[config.mk]
export PLATFORM = asap7
export DESIGN_NAME = rom_arbiter_flat
export DESIGN_NICKNAME = d
export VERILOG_FILES = /design/src/rtl/rom_arbiter_if.sv /design/src/rtl/rom_arbiter.sv /design/src/flat_wrapper.sv
export SDC_FILE = /design/constraint.sdc
export NUM_CORES = 1
export LEC_CHECK = 0
export BUFFER_PORTS_ARGS = -buffer_cell BUFx2_ASAP7_75t_R
export CAP_MARGIN = 20
export CORE_UTILIZATION = 28
export CORNER = TC
export DETAILED_ROUTE_END_ITERATION = 8
export PLACE_DENSITY = 0.59
export SYNTH_ARGS = -nofsm -noshare
export SYNTH_HDL_FRONTEND = slang
export SYNTH_SLANG_ARGS = --single-unit
export TNS_END_PERCENT = 5
[constraint.sdc]
# times in ps, capacitances in fF
create_clock -name clk -period 440 [get_ports clk]
set_input_delay 44 -clock clk [delete_from_list [all_inputs] [get_ports clk]]
set_output_delay 44 -clock clk [all_outputs]
set_load 0.5 [all_outputs]
[src/rtl/rom_arbiter_if.sv]
// Bundle of the fetch port, the data port and the ROM read port of rom_arbiter.
// The slave modport is the arbiter's view; master is the CPU/ROM side.
`timescale 1ns/1ps
interface rom_arbiter_if;
  logic        if_req;
  logic [31:0] if_addr;
  logic        if_gnt;
  logic        if_rvalid;
  logic [31:0] if_rdata;
  logic        if_err;

  logic        d_req;
  logic [31:0] d_addr;
  logic [1:0]  d_size;
  logic        d_unsigned;
  logic        d_gnt;
  logic        d_rvalid;
  logic [31:0] d_rdata;
  logic        d_err;

  logic [31:0] rom_addr;
  logic [31:0] rom_data;

  modport slave (
    input  if_req, if_addr, d_req, d_addr, d_size, d_unsigned, rom_data,
    output if_gnt, if_rvalid, if_rdata, if_err,
    output d_gnt, d_rvalid, d_rdata, d_err, rom_addr
  );

  modport master (
    output if_req, if_addr, d_req, d_addr, d_size, d_unsigned, rom_data,
    input  if_gnt, if_rvalid, if_rdata, if_err,
    input  d_gnt, d_rvalid, d_rdata, d_err, rom_addr
  );
endinterface

[src/rtl/rom_arbiter.sv]
// Shares one combinational ROM read port between instruction fetch and data reads.
// Data has priority; a saturating starve counter forces a fetch win after STARVE_LIMIT denials.
`timescale 1ns/1ps
module rom_arbiter #(
  parameter int unsigned ROM_SIZE     = 4194304,
  parameter int unsigned STARVE_LIMIT = 4
) (
  input  logic         clk,
  input  logic         rst_n,
  rom_arbiter_if.slave bus
);

  localparam int               CNT_W   = (STARVE_LIMIT < 1) ? 1 : $clog2(STARVE_LIMIT + 1);
  localparam logic [CNT_W-1:0] LIMIT   = CNT_W'(STARVE_LIMIT);
  localparam logic [32:0]      ROM_END = 33'(ROM_SIZE);

  // Range checks are done on 33 bits so an address near 0xFFFFFFFF cannot wrap into range.
  function automatic logic fetch_err(input logic [31:0] addr);
    logic [32:0] last;
    last = {1'b0, addr} + 33'd3;
    return (addr[1:0] != 2'b00) || (last >= ROM_END);
  endfunction

  function automatic logic data_err(input logic [31:0] addr, input logic [1:0] size);
    logic [32:0] last;
    logic        misal;
    last  = {1'b0, addr};
    misal = 1'b0;
    case (size)
      2'd0: begin
        last  = {1'b0, addr};
        misal = 1'b0;
      end
      2'd1: begin
        last  = {1'b0, addr} + 33'd1;
        misal = addr[0];
      end
      2'd2: begin
        last  = {1'b0, addr} + 33'd3;
        misal = |addr[1:0];
      end
      default: return 1'b1;
    endcase
    return misal || (last >= ROM_END);
  endfunction

  function automatic logic [31:0] extend(input logic [31:0] word, input logic [1:0] size,
                                         input logic uns);
    logic signed [7:0]  b;
    logic signed [15:0] h;
    logic signed [31:0] s;
    b = word[7:0];
    h = word[15:0];
    case (size)
      2'd0: begin
        s = b;
        return uns ? {24'd0, word[7:0]} : s;
      end
      2'd1: begin
        s = h;
        return uns ? {16'd0, word[15:0]} : s;
      end
      default: return word;
    endcase
  endfunction

  logic [CNT_W-1:0] starve_q, starve_d;
  logic             if_force, if_gnt, d_gnt;

  logic        if_rvalid_q, if_rvalid_d;
  logic [31:0] if_rdata_q,  if_rdata_d;
  logic        if_err_q,    if_err_d;
  logic        d_rvalid_q,  d_rvalid_d;
  logic [31:0] d_rdata_q,   d_rdata_d;
  logic        d_err_q,     d_err_d;

  always_comb begin
    if_force = bus.if_req && (starve_q == LIMIT);
    if_gnt   = bus.if_req && (!bus.d_req || if_force);
    d_gnt    = bus.d_req && !if_gnt;
  end

  always_comb begin
    starve_d = starve_q;
    if (!bus.if_req || if_gnt) begin
      starve_d = '0;
    end else if (starve_q != LIMIT) begin
      starve_d = starve_q + CNT_W'(1);
    end
  end

  // The ROM port follows the winner; rom_data therefore always belongs to the granted request.
  always_comb begin
    if (if_gnt) begin
      bus.rom_addr = bus.if_addr;
    end else if (d_gnt) begin
      bus.rom_addr = bus.d_addr;
    end else begin
      bus.rom_addr = 32'd0;
    end
  end

  always_comb begin
    if_rvalid_d = if_gnt;
    if_err_d    = fetch_err(bus.if_addr);
    if_rdata_d  = if_err_d ? 32'd0 : bus.rom_data;
    d_rvalid_d  = d_gnt;
    d_err_d     = data_err(bus.d_addr, bus.d_size);
    d_rdata_d   = d_err_d ? 32'd0 : extend(bus.rom_data, bus.d_size, bus.d_unsigned);
  end

  // Response stage: one registered response per grant, visible the cycle after.
  always_ff @(posedge clk or negedge rst_n) begin
    if (!rst_n) begin
      starve_q    <= '0;
      if_rvalid_q <= 1'b0;
      if_rdata_q  <= 32'd0;
      if_err_q    <= 1'b0;
      d_rvalid_q  <= 1'b0;
      d_rdata_q   <= 32'd0;
      d_err_q     <= 1'b0;
    end else begin
      starve_q    <= starve_d;
      if_rvalid_q <= if_rvalid_d;
      if_rdata_q  <= if_rdata_d;
      if_err_q    <= if_err_d;
      d_rvalid_q  <= d_rvalid_d;
      d_rdata_q   <= d_rdata_d;
      d_err_q     <= d_err_d;
    end
  end

  assign bus.if_gnt    = if_gnt;
  assign bus.d_gnt     = d_gnt;
  assign bus.if_rvalid = if_rvalid_q;
  assign bus.if_rdata  = if_rdata_q;
  assign bus.if_err    = if_err_q;
  assign bus.d_rvalid  = d_rvalid_q;
  assign bus.d_rdata   = d_rdata_q;
  assign bus.d_err     = d_err_q;

endmodule

[src/flat_wrapper.sv]
// flat-port wrapper written by rule: the top's interface ports become plain ports
module rom_arbiter_flat 
#(
  parameter int unsigned ROM_SIZE     = 4194304,
  parameter int unsigned STARVE_LIMIT = 4
)
  (clk, rst_n, bus_if_req, bus_if_addr, bus_d_req, bus_d_addr, bus_d_size, bus_d_unsigned, bus_rom_data, bus_if_gnt, bus_if_rvalid, bus_if_rdata, bus_if_err, bus_d_gnt, bus_d_rvalid, bus_d_rdata, bus_d_err, bus_rom_addr);
  rom_arbiter_if bus_i ();
  input  logic clk;
  input  logic rst_n;
  input wire logic [$bits(bus_i.if_req)-1:0] bus_if_req;
  input wire logic [$bits(bus_i.if_addr)-1:0] bus_if_addr;
  input wire logic [$bits(bus_i.d_req)-1:0] bus_d_req;
  input wire logic [$bits(bus_i.d_addr)-1:0] bus_d_addr;
  input wire logic [$bits(bus_i.d_size)-1:0] bus_d_size;
  input wire logic [$bits(bus_i.d_unsigned)-1:0] bus_d_unsigned;
  input wire logic [$bits(bus_i.rom_data)-1:0] bus_rom_data;
  output wire logic [$bits(bus_i.if_gnt)-1:0] bus_if_gnt;
  output wire logic [$bits(bus_i.if_rvalid)-1:0] bus_if_rvalid;
  output wire logic [$bits(bus_i.if_rdata)-1:0] bus_if_rdata;
  output wire logic [$bits(bus_i.if_err)-1:0] bus_if_err;
  output wire logic [$bits(bus_i.d_gnt)-1:0] bus_d_gnt;
  output wire logic [$bits(bus_i.d_rvalid)-1:0] bus_d_rvalid;
  output wire logic [$bits(bus_i.d_rdata)-1:0] bus_d_rdata;
  output wire logic [$bits(bus_i.d_err)-1:0] bus_d_err;
  output wire logic [$bits(bus_i.rom_addr)-1:0] bus_rom_addr;
  assign bus_i.if_req = bus_if_req;
  assign bus_i.if_addr = bus_if_addr;
  assign bus_i.d_req = bus_d_req;
  assign bus_i.d_addr = bus_d_addr;
  assign bus_i.d_size = bus_d_size;
  assign bus_i.d_unsigned = bus_d_unsigned;
  assign bus_i.rom_data = bus_rom_data;
  assign bus_if_gnt = bus_i.if_gnt;
  assign bus_if_rvalid = bus_i.if_rvalid;
  assign bus_if_rdata = bus_i.if_rdata;
  assign bus_if_err = bus_i.if_err;
  assign bus_d_gnt = bus_i.d_gnt;
  assign bus_d_rvalid = bus_i.d_rvalid;
  assign bus_d_rdata = bus_i.d_rdata;
  assign bus_d_err = bus_i.d_err;
  assign bus_rom_addr = bus_i.rom_addr;
  rom_arbiter #(.ROM_SIZE(ROM_SIZE), .STARVE_LIMIT(STARVE_LIMIT)) u_core (.clk(clk), .rst_n(rst_n), .bus(bus_i));
endmodule
==> impl_metrics.ini, run 1 <==
[sta]
final_hold_viol_count = 0
setup_violations = 0
timing.fmax_ghz = 2.61
clock_skew_ps = 3.34
slew_headroom_pct = 38.8
finalSetupTns_ps = 0
min_period_ps = 384
rsz0062_at_grt = no
tightest_slew_ps = 196
timing.final.max_slew_violations = 0
min_period_over_period_pct = 87.2

[clock_tree]
cts_buffer_depth = 2
cts_htree_levels = 3
cts_hold_buf = 32
cts_sinks = 71
root_buffer = BUFx4
cts-buffers-inserted = 9
cts_tree = built
path_clk_slew_ps = 22
clkLatencyLatePin_ps = 62
cts_setup_buffers = 0
ctsResizeCount = 0

[setup_path]
arrival_ps = 340
worstSetupPathType = flop to output pin
critPathLaunchType = flop
crit_fanout = 27
setup.worst_path.end_class = output pin
crit_required_ps = 396

[outcome]
outcome = completed

[floorplanning]
die_w_um = 16.4
start_util_pct = 28.7
die_height_um = 16.4
core_area_um2 = 201
rows = 52
die_area_um2 = 267
ios = 205

[finish]
diodes = 0
nets = 827
layout-drive-gt1-share_pct = 40.3
fin_util_pct = 40.3
final_cell_mix = BUFx2 (240), INVx1 (83), AND3x1 (74)
final_common_cell = BUFx2
area_growth_pct = 40.5

[detailed_routing]
remaining_drc_errors = 0
avgViaCountPerCell = 6.26
drt_iter0_markers = 151
ant_nets = 0
post_drt_wl_per_cell_um = 2.06
num_vias = 5212
first_pass_iters = 6
wirelength_um = 1720

[logic_synthesis]
synthArstFlopShare_pct = 100
netlist_area_um2 = 57.7
syn_area_per_cell_um2 = 0.134
syn-instance-count = 430
synthDistinctLibCells = 30
synth-main-ff-cell = DFFASRHQNx1
seq_area_frac_synth_pct = 46.7
yosys_warnings = 1
synth_seq_cells = 71

[power_and_ir_drop]
power_density_mw_per_mm2 = 4030
p_leak_nw = 57.9
ir_drop_v = 0.00113

[global_routing]
grt_pass1_wl_um = 2600
grt-ovfl-total = 0
grt_max_degree = 42
grt_use_total_pct = 7.69
grt_pass1_vias = 5262

[min_path]
min_path_type = primary input to asynchronous set/reset pin

[placement]
dpl.hpwl_um = 1350
place.gp.congestion = 0.569
port_buffers = 204

[flow_run]
maxCapViolCount = 0
## synthesized netlist by cell type (3+ instances only)
cell type	number	share of area, %
BUFx2	29	3.7
BUFx6f	4	1.0
NAND2x1	4	0.61
XNOR2x2	3	0.83
AND4x1	18	3.2
DFFASRHQNx1	71	47
OA211x2	3	0.61
INVx1	83	6.3
AND2x2	9	1.4
OAI21x1	5	1.0
OR5x1	5	1.0
AO21x1	59	8.9
OA21x2	4	0.71
XOR2x2	6	1.7
AND3x1	74	11
AND5x1	36	7.3
## metrics by stage
step | cells | power [mW] | area (µm²) | setup slack (ps) | hold WS [ps]
global route | 833 | 0.339 | 81.0 | 46.2 | 8.19
floorplan | 500 | 0.151 | 60.8 | 118 | 22.8
finish | 833 | 0.326 | 81.0 | 56.4 | 9.09
global placement | 784 | 0.188 | 76.8 | 64.9 | 64.3
CTS | 832 | 0.328 | 81.0 | 60.6 | 1.55
detailed placement | 784 | 0.189 | 76.8 | 62.9 | 64.6
## critical path: stages (launching register included)
cell and delay (ps):
DFFASRHQNx1 74, INVx1 23, AND3x1 29, OAI21x1 13, INVx1 31, BUFx3 49, AO21x1 31, BUFx2 18
## area by class of cell
cell class              instances  area (µm²)
flip-flops and latches         71        26.9
repair buffers                246        18.1
clock inverters                 1       0.102
inverters                      83        3.63
multi-input cells             242        24.4
tie cells                      71        3.11
clock buffers                  15        1.72
fillers                      1060         120
well taps                     104        3.03
## kinds of logic (layout without fill, tap and decap cells)
kind of cell,after synthesis,after routing,synth area share (%)
simple gates,155,155,26.4
compound gates,78,78,13.4
flops,71,71,46.7
other cells,1,71,0.0758
buf+inv,116,345,11.0
xor+xnor,9,9,2.50
## power breakdown
part / internal [mW] / switching [mW] / total (mW)
Sequential: 0.106 / 0.000642 / 0.106
Clock: 0.0712 / 0.0643 / 0.135
Combinational: 0.0407 / 0.0438 / 0.0846
## sequential cells by signal, indices dropped and copies added, names as in the netlist
register              flops
u_core.bus.if_rvalid      1
u_core.bus.d_err          1
u_core.bus.if_err         1
u_core.starve_q           3
u_core.bus.if_rdata      32
u_core.bus.d_rdata       32
u_core.bus.d_rvalid       1
## layer usage
metal  share of wire (%)  vias up  routed length [µm]  track usage, %
M1                     -     2023                   -               -
M2                    33     2729                 562            14.6
M3                    48      372                 827            15.5
M4                    14       88                 244            4.78
M5                   4.8        0                  83            2.80
M6                     0        0                   0               0
M7                     0        -                   0               0
## final timing paths
path | from | endpoint | slack (ps) | cells after the start
setup reg to reg | u_core.starve_q[2] | u_core.bus.d_rvalid | 214 | 5
setup / recovery | u_core.starve_q[2] | bus_rom_addr[6] | 56 | 7
hold / removal | rst_n | u_core.bus.d_rdata[20] | 9 | 1
hold reg to reg | u_core.starve_q[0] | u_core.starve_q[0] | 84 | 1
max in group asynchronous | rst_n | u_core.bus.d_rdata[7] | 334 | 2
min in group clk | bus_rom_data[6] | u_core.bus.if_rdata[6] | 13 | 3
Power figures use the tool's default switching activity.
==> run 2: changes to the inputs <==
- CELL_PAD_IN_SITES_DETAIL_PLACEMENT: unset -> 1
- CELL_PAD_IN_SITES_GLOBAL_PLACEMENT: unset -> 2
- PLACE_DENSITY: 0.59 -> 0.85
==> run 2 against run 1 <==
Via count increased by 1.9%. Die area unchanged. Sequential share of layout area about the same. Critical endpoint is now bus_rom_addr[27]. Flip-flop and latch count unchanged. Critical path type unchanged.
==> impl_metrics.ini, run 2 (same netlist as run 1, synthesis figures left out) <==
[outcome]
outcome = completed

[setup_path]
crit_fanout = 34
arrival_ps = 344
crit_family = buffers and inverters
r2r_end = u_core.bus.if_rvalid
crit_start = u_core.starve_q[2]
cp_num_cells = 7
setup.worst_path.end_class = output pin
path_common_cell = INVx1
reg2reg_slack_ps = 181
path_cells = INVx1 -> AND3x1 -> OAI21x1 -> INVx1 -> BUFx3 -> AO21x1 -> BUFx2
worstSetupPathType = flop to output pin
critPathCapture = bus_rom_addr[27]
critPathLaunchType = flop
crit_required_ps = 396
critPathMaxStageDelay_ps = 75
cp.buffers_inverters = 4
r2r_cells = 5
crit_slowest_cell = DFFASRHQNx1
timing.rr.start = u_core.starve_q[2]

[power_and_ir_drop]
ir_drop_v = 0.00151
power_density_mw_per_mm2 = 3870
p_leak_nw = 57.3
p_total_mw = 0.314

[sta]
tightest_slew_ps = 198
slew_headroom_pct = 38.0
min_period_ps = 388
whs_ps = 9.50
final_hold_viol_count = 0
clock_skew_ps = 3.64
rsz0062_at_grt = no
timing.fmax_ghz = 2.58
setup_violations = 0
min_period_over_period_pct = 88.1
finalSetupTns_ps = 0
timing.final.max_slew_violations = 0

[clock_tree]
path_clk_slew_ps = 26
cts-buffers-inserted = 9
cts_sinks = 71
cts_buffer_depth = 2
cts_htree_levels = 3
clkLatencyLatePin_ps = 63
cts_tree = built
root_buffer = BUFx4
cts_setup_buffers = 0
ctsResizeCount = 0

[placement]
place.gp.congestion = 0.571
port_buffers = 204
dpl.hpwl_um = 1410
dpl.cell_count = 783

[global_routing]
grt-ovfl-total = 0
grt_pass1_wl_um = 2750
grt_use_total_pct = 8.11
grt_max_degree = 46
grt_pass1_vias = 5413

[finish]
nets = 826
layout-drive-gt1-share_pct = 40.2
fin_util_pct = 40.3
final_cell_mix = BUFx2 (237), INVx1 (83), AND3x1 (74)
multi_input_area_um2 = 24.4
regArea_um2 = 26.9
fill_cells = 1335
layout.cells.non_filler = 832
final_common_cell = BUFx2
area_growth_pct = 40.3
diodes = 0

[floorplanning]
core_area_um2 = 201
die_area_um2 = 267
die_w_um = 16.4
die_height_um = 16.4
start_util_pct = 28.7
ios = 205
rows = 52

[detailed_routing]
drt_iter0_markers = 128
num_vias = 5312
wirelength_um = 1800
post_drt_wl_per_cell_um = 2.17
first_pass_iters = 3
remaining_drc_errors = 0
ant_nets = 0
avgViaCountPerCell = 6.38

[min_path]
min_path_type = primary input to flop
whs_path_depth = 3

[flow_run]
maxCapViolCount = 0
==> run 2: cell count changes in the layout (fill, tap and decap cells not counted), sizes merged <==
| cell | before | now |
|---|---|---|
| INV | 84 | 88 |
| CKINVDC | 0 | 1 |
| BUF | 261 | 255 |
==> run 2: power by group <==
part	internal [mW]	switching, mW	leakage [nW]
sequential	0.106	0.000666	10.1
clock	0.0512	0.0717	1.92
combinational	0.0406	0.0439	45.3
total	0.197	0.116	57.3
==> run 2: worst register-to-register path, stage delays in order (launching register included) <==
cell and delay [ps]:
DFFASRHQNx1 75, INVx1 23, AND3x1 30, OAI21x1 27
INVx1 17, BUFx3 46
==> run 2: final cells by class <==
class | instances | share of cell area [%]
flip-flops and latches | 71 | 33.2
multi-input cells | 242 | 30.2
repair buffers | 245 | 22.3
inverters | 83 | 4.48
tie cells | 71 | 3.84
well taps | 104 | 3.75
clock buffers | 10 | 1.35
clock inverters | 6 | 0.901
==> run 2: worst min path at each step <==
stage / startpoint / endpoint / slack [ps]
floorplan: rst_n / u_core.bus.d_err / 23
global placement: bus_rom_data[2] / u_core.bus.if_rdata[2] / 64
detailed placement: bus_rom_data[2] / u_core.bus.if_rdata[2] / 64
CTS: bus_rom_data[6] / u_core.bus.if_rdata[6] / 8
global route: bus_rom_data[5] / u_core.bus.if_rdata[5] / 7
finish: bus_rom_data[6] / u_core.bus.if_rdata[6] / 9
==> run 2: what timing repair did <==
item | in CTS | in global routing
endpoints found under the setup margin | 0 | 0
endpoints found under the hold margin | 40 | 0
hold buffers | 33 | 0
==> run 2: layer usage <==
metal,vias up,wire length [µm],track usage [%]
M4,95,260,5.18
M3,376,873,17.0
M5,0,89,2.74
M6,0,0,0
M2,2820,579,14.7
M7,-,0,0
M1,2021,-,-
==> run 2: through the flow <==
step | setup WS, ps | instance area [µm²]
after global routing | 36.9 | 80.9
after floorplan | 118 | 60.8
final | 52.5 | 80.9
after detailed placement | 53.7 | 76.7
after CTS | 55.4 | 80.9
after global placement | 62.7 | 76.7
==> run 3: changes to the inputs <==
--- a/config.mk
+++ b/config.mk
@@ -15,2 +15,3 @@
 export PLACE_DENSITY = 0.85
+export REMOVE_ABC_BUFFERS = 1
 export SYNTH_ARGS = -nofsm -noshare
--- a/constraint.sdc
+++ b/constraint.sdc
@@ -4,2 +4,2 @@
 set_output_delay 44 -clock clk [all_outputs]
-set_load 0.5 [all_outputs]
+set_load 10 [all_outputs]
==> run 3 against run 2 <==
Combinational power grew 36%. Sequential share of layout area is essentially flat. Routed wire length grew 3.8%. Via count grew 2.3%. Clock-buffer cell count grew 2. Final cell count grew 0.36%.
==> impl_metrics.ini, run 3 (same netlist as run 1, synthesis figures left out) <==
[clock_tree]
cts_htree_levels = 3
cts_buffer_depth = 2
path_clk_slew_ps = 25
cts_hold_buf = 35
ctsResizeCount = 0
cts-buffers-inserted = 9
root_buffer = BUFx4
cts_sinks = 71
cts_tree = built
cts_setup_buffers = 0
clkLatencyLatePin_ps = 63

[detailed_routing]
remaining_drc_errors = 0
wirelength_um = 1870
num_vias = 5436
drt_iter0_markers = 131
first_pass_iters = 4
post_drt_wl_per_cell_um = 2.24
avgViaCountPerCell = 6.51
ant_nets = 0

[setup_path]
path_cells = INVx1 -> AND3x1 -> OAI21x1 -> BUFx3 -> AND3x1 -> AO21x1 -> BUFx2
critPathLaunchType = flop
worstSetupPathType = flop to output pin
crit_required_ps = 396
crit_slowest_cell = DFFASRHQNx1
cp.buffers_inverters = 3
crit_family = buffers and inverters
critPathMaxStageDelay_ps = 75
arrival_ps = 358
path_common_cell = AND3x1
setup.worst_path.end_class = output pin
crit_fanout = 28

[sta]
rsz0062_at_grt = no
setup_violations = 0
finalSetupTns_ps = 0
final_hold_viol_count = 0
setup_slack_ps = 37.9
timing.final.max_slew_violations = 0
timing.fmax_ghz = 2.49
whs_ps = 10.8
min_period_over_period_pct = 91.4
min_period_ps = 402
tightest_slew_ps = 174
slew_headroom_pct = 45.5
clock_skew_ps = 4.42

[power_and_ir_drop]
p_leak_nw = 57.6
p_sw_mw = 0.143
clkPwrFrac_pct = 36.9
p_int_mw = 0.207
p_total_mw = 0.350
seqPwrFrac_pct = 30.4
ir_drop_v = 0.00127
power_density_mw_per_mm2 = 4320
pwr-share-comb_pct = 32.7
p_sw_share_pct = 40.8

[floorplanning]
rows = 52
core_area_um2 = 201
die_height_um = 16.4
start_util_pct = 28.7
die_w_um = 16.4
ios = 205
die_area_um2 = 267

[finish]
fin_util_pct = 40.3
design_area_um2 = 81.0
final_cell_mix = BUFx2 (241), INVx1 (83), AND3x1 (74)
layout.cells.non_filler = 835
nets = 829
final_common_cell = BUFx2
diodes = 0
layout-drive-gt1-share_pct = 40.5
area_growth_pct = 40.4

[placement]
pre_cts_ws_ps = 58.2
dpl.hpwl_um = 1450
place.gp.congestion = 0.579
port_buffers = 204
dpl_cell_area_um2 = 76.7
dpl.cell_count = 783

[min_path]
min_path_type = primary input to asynchronous set/reset pin

[global_routing]
grt_pass1_wl_um = 2850
grt_use_total_pct = 8.41
grt-ovfl-total = 0
grt_max_degree = 57
grt_pass1_vias = 5429

[flow_run]
maxCapViolCount = 0

[outcome]
outcome = completed
-- run 3: final cells by class --
class | count | area, µm²
clock buffer | 12 | 1.37
tap | 104 | 3.03
timing repair buffer | 248 | 18.2
sequential | 71 | 26.9
tie | 71 | 3.11
inverter | 83 | 3.63
fill | 1368 | 120
clock inverter | 4 | 0.335
multi-input combinational | 242 | 24.4
-- run 3: per-layer routing --
layer / up-vias / global-route usage (%) / routed length (µm) / share of wire [%]
M1: 2027 / - / - / -
M2: 2932 / 17.3 / 653 / 35
M3: 405 / 16.5 / 855 / 46
M4: 72 / 5.42 / 302 / 16
M5: 0 / 2.13 / 58 / 3.1
M6: 0 / 0 / 0 / 0
M7: - / 0 / 0 / 0
-- run 3: final timing paths --
| kind | cells past startpoint | slack [ps] | startpoint | to |
|---|---|---|---|---|
| worst max-delay path | 7 | 38 | u_core.starve_q[2] | bus_rom_addr[28] |
| worst min-delay path | 3 | 11 | rst_n | u_core.bus.if_rdata[27] |
| worst max register to register | 5 | 187 | u_core.starve_q[2] | u_core.bus.if_rvalid |
| worst min register to register | 1 | 84 | u_core.starve_q[0] | u_core.starve_q[2] |
| max in group asynchronous | 4 | 307 | rst_n | u_core.bus.if_rdata[0] |
| min in group clk | 3 | 11 | bus_rom_data[28] | u_core.bus.if_rdata[28] |
-- run 3: power by group through the flow --
stage / Sequential (mW) / Combinational, mW / Clock [mW]
floorplan: 0.110 / 0.0643 / 0
global placement: 0.110 / 0.108 / 0
detailed placement: 0.110 / 0.108 / 0
CTS: 0.106 / 0.114 / 0.130
global route: 0.106 / 0.119 / 0.136
finish: 0.106 / 0.115 / 0.129
-- run 3: worst reg2reg max path: stages (launching register included) --
cell	delay (ps)
DFFASRHQNx1	75
INVx1	23
AND3x1	29
OAI21x1	23
INVx1	16
BUFx3	46
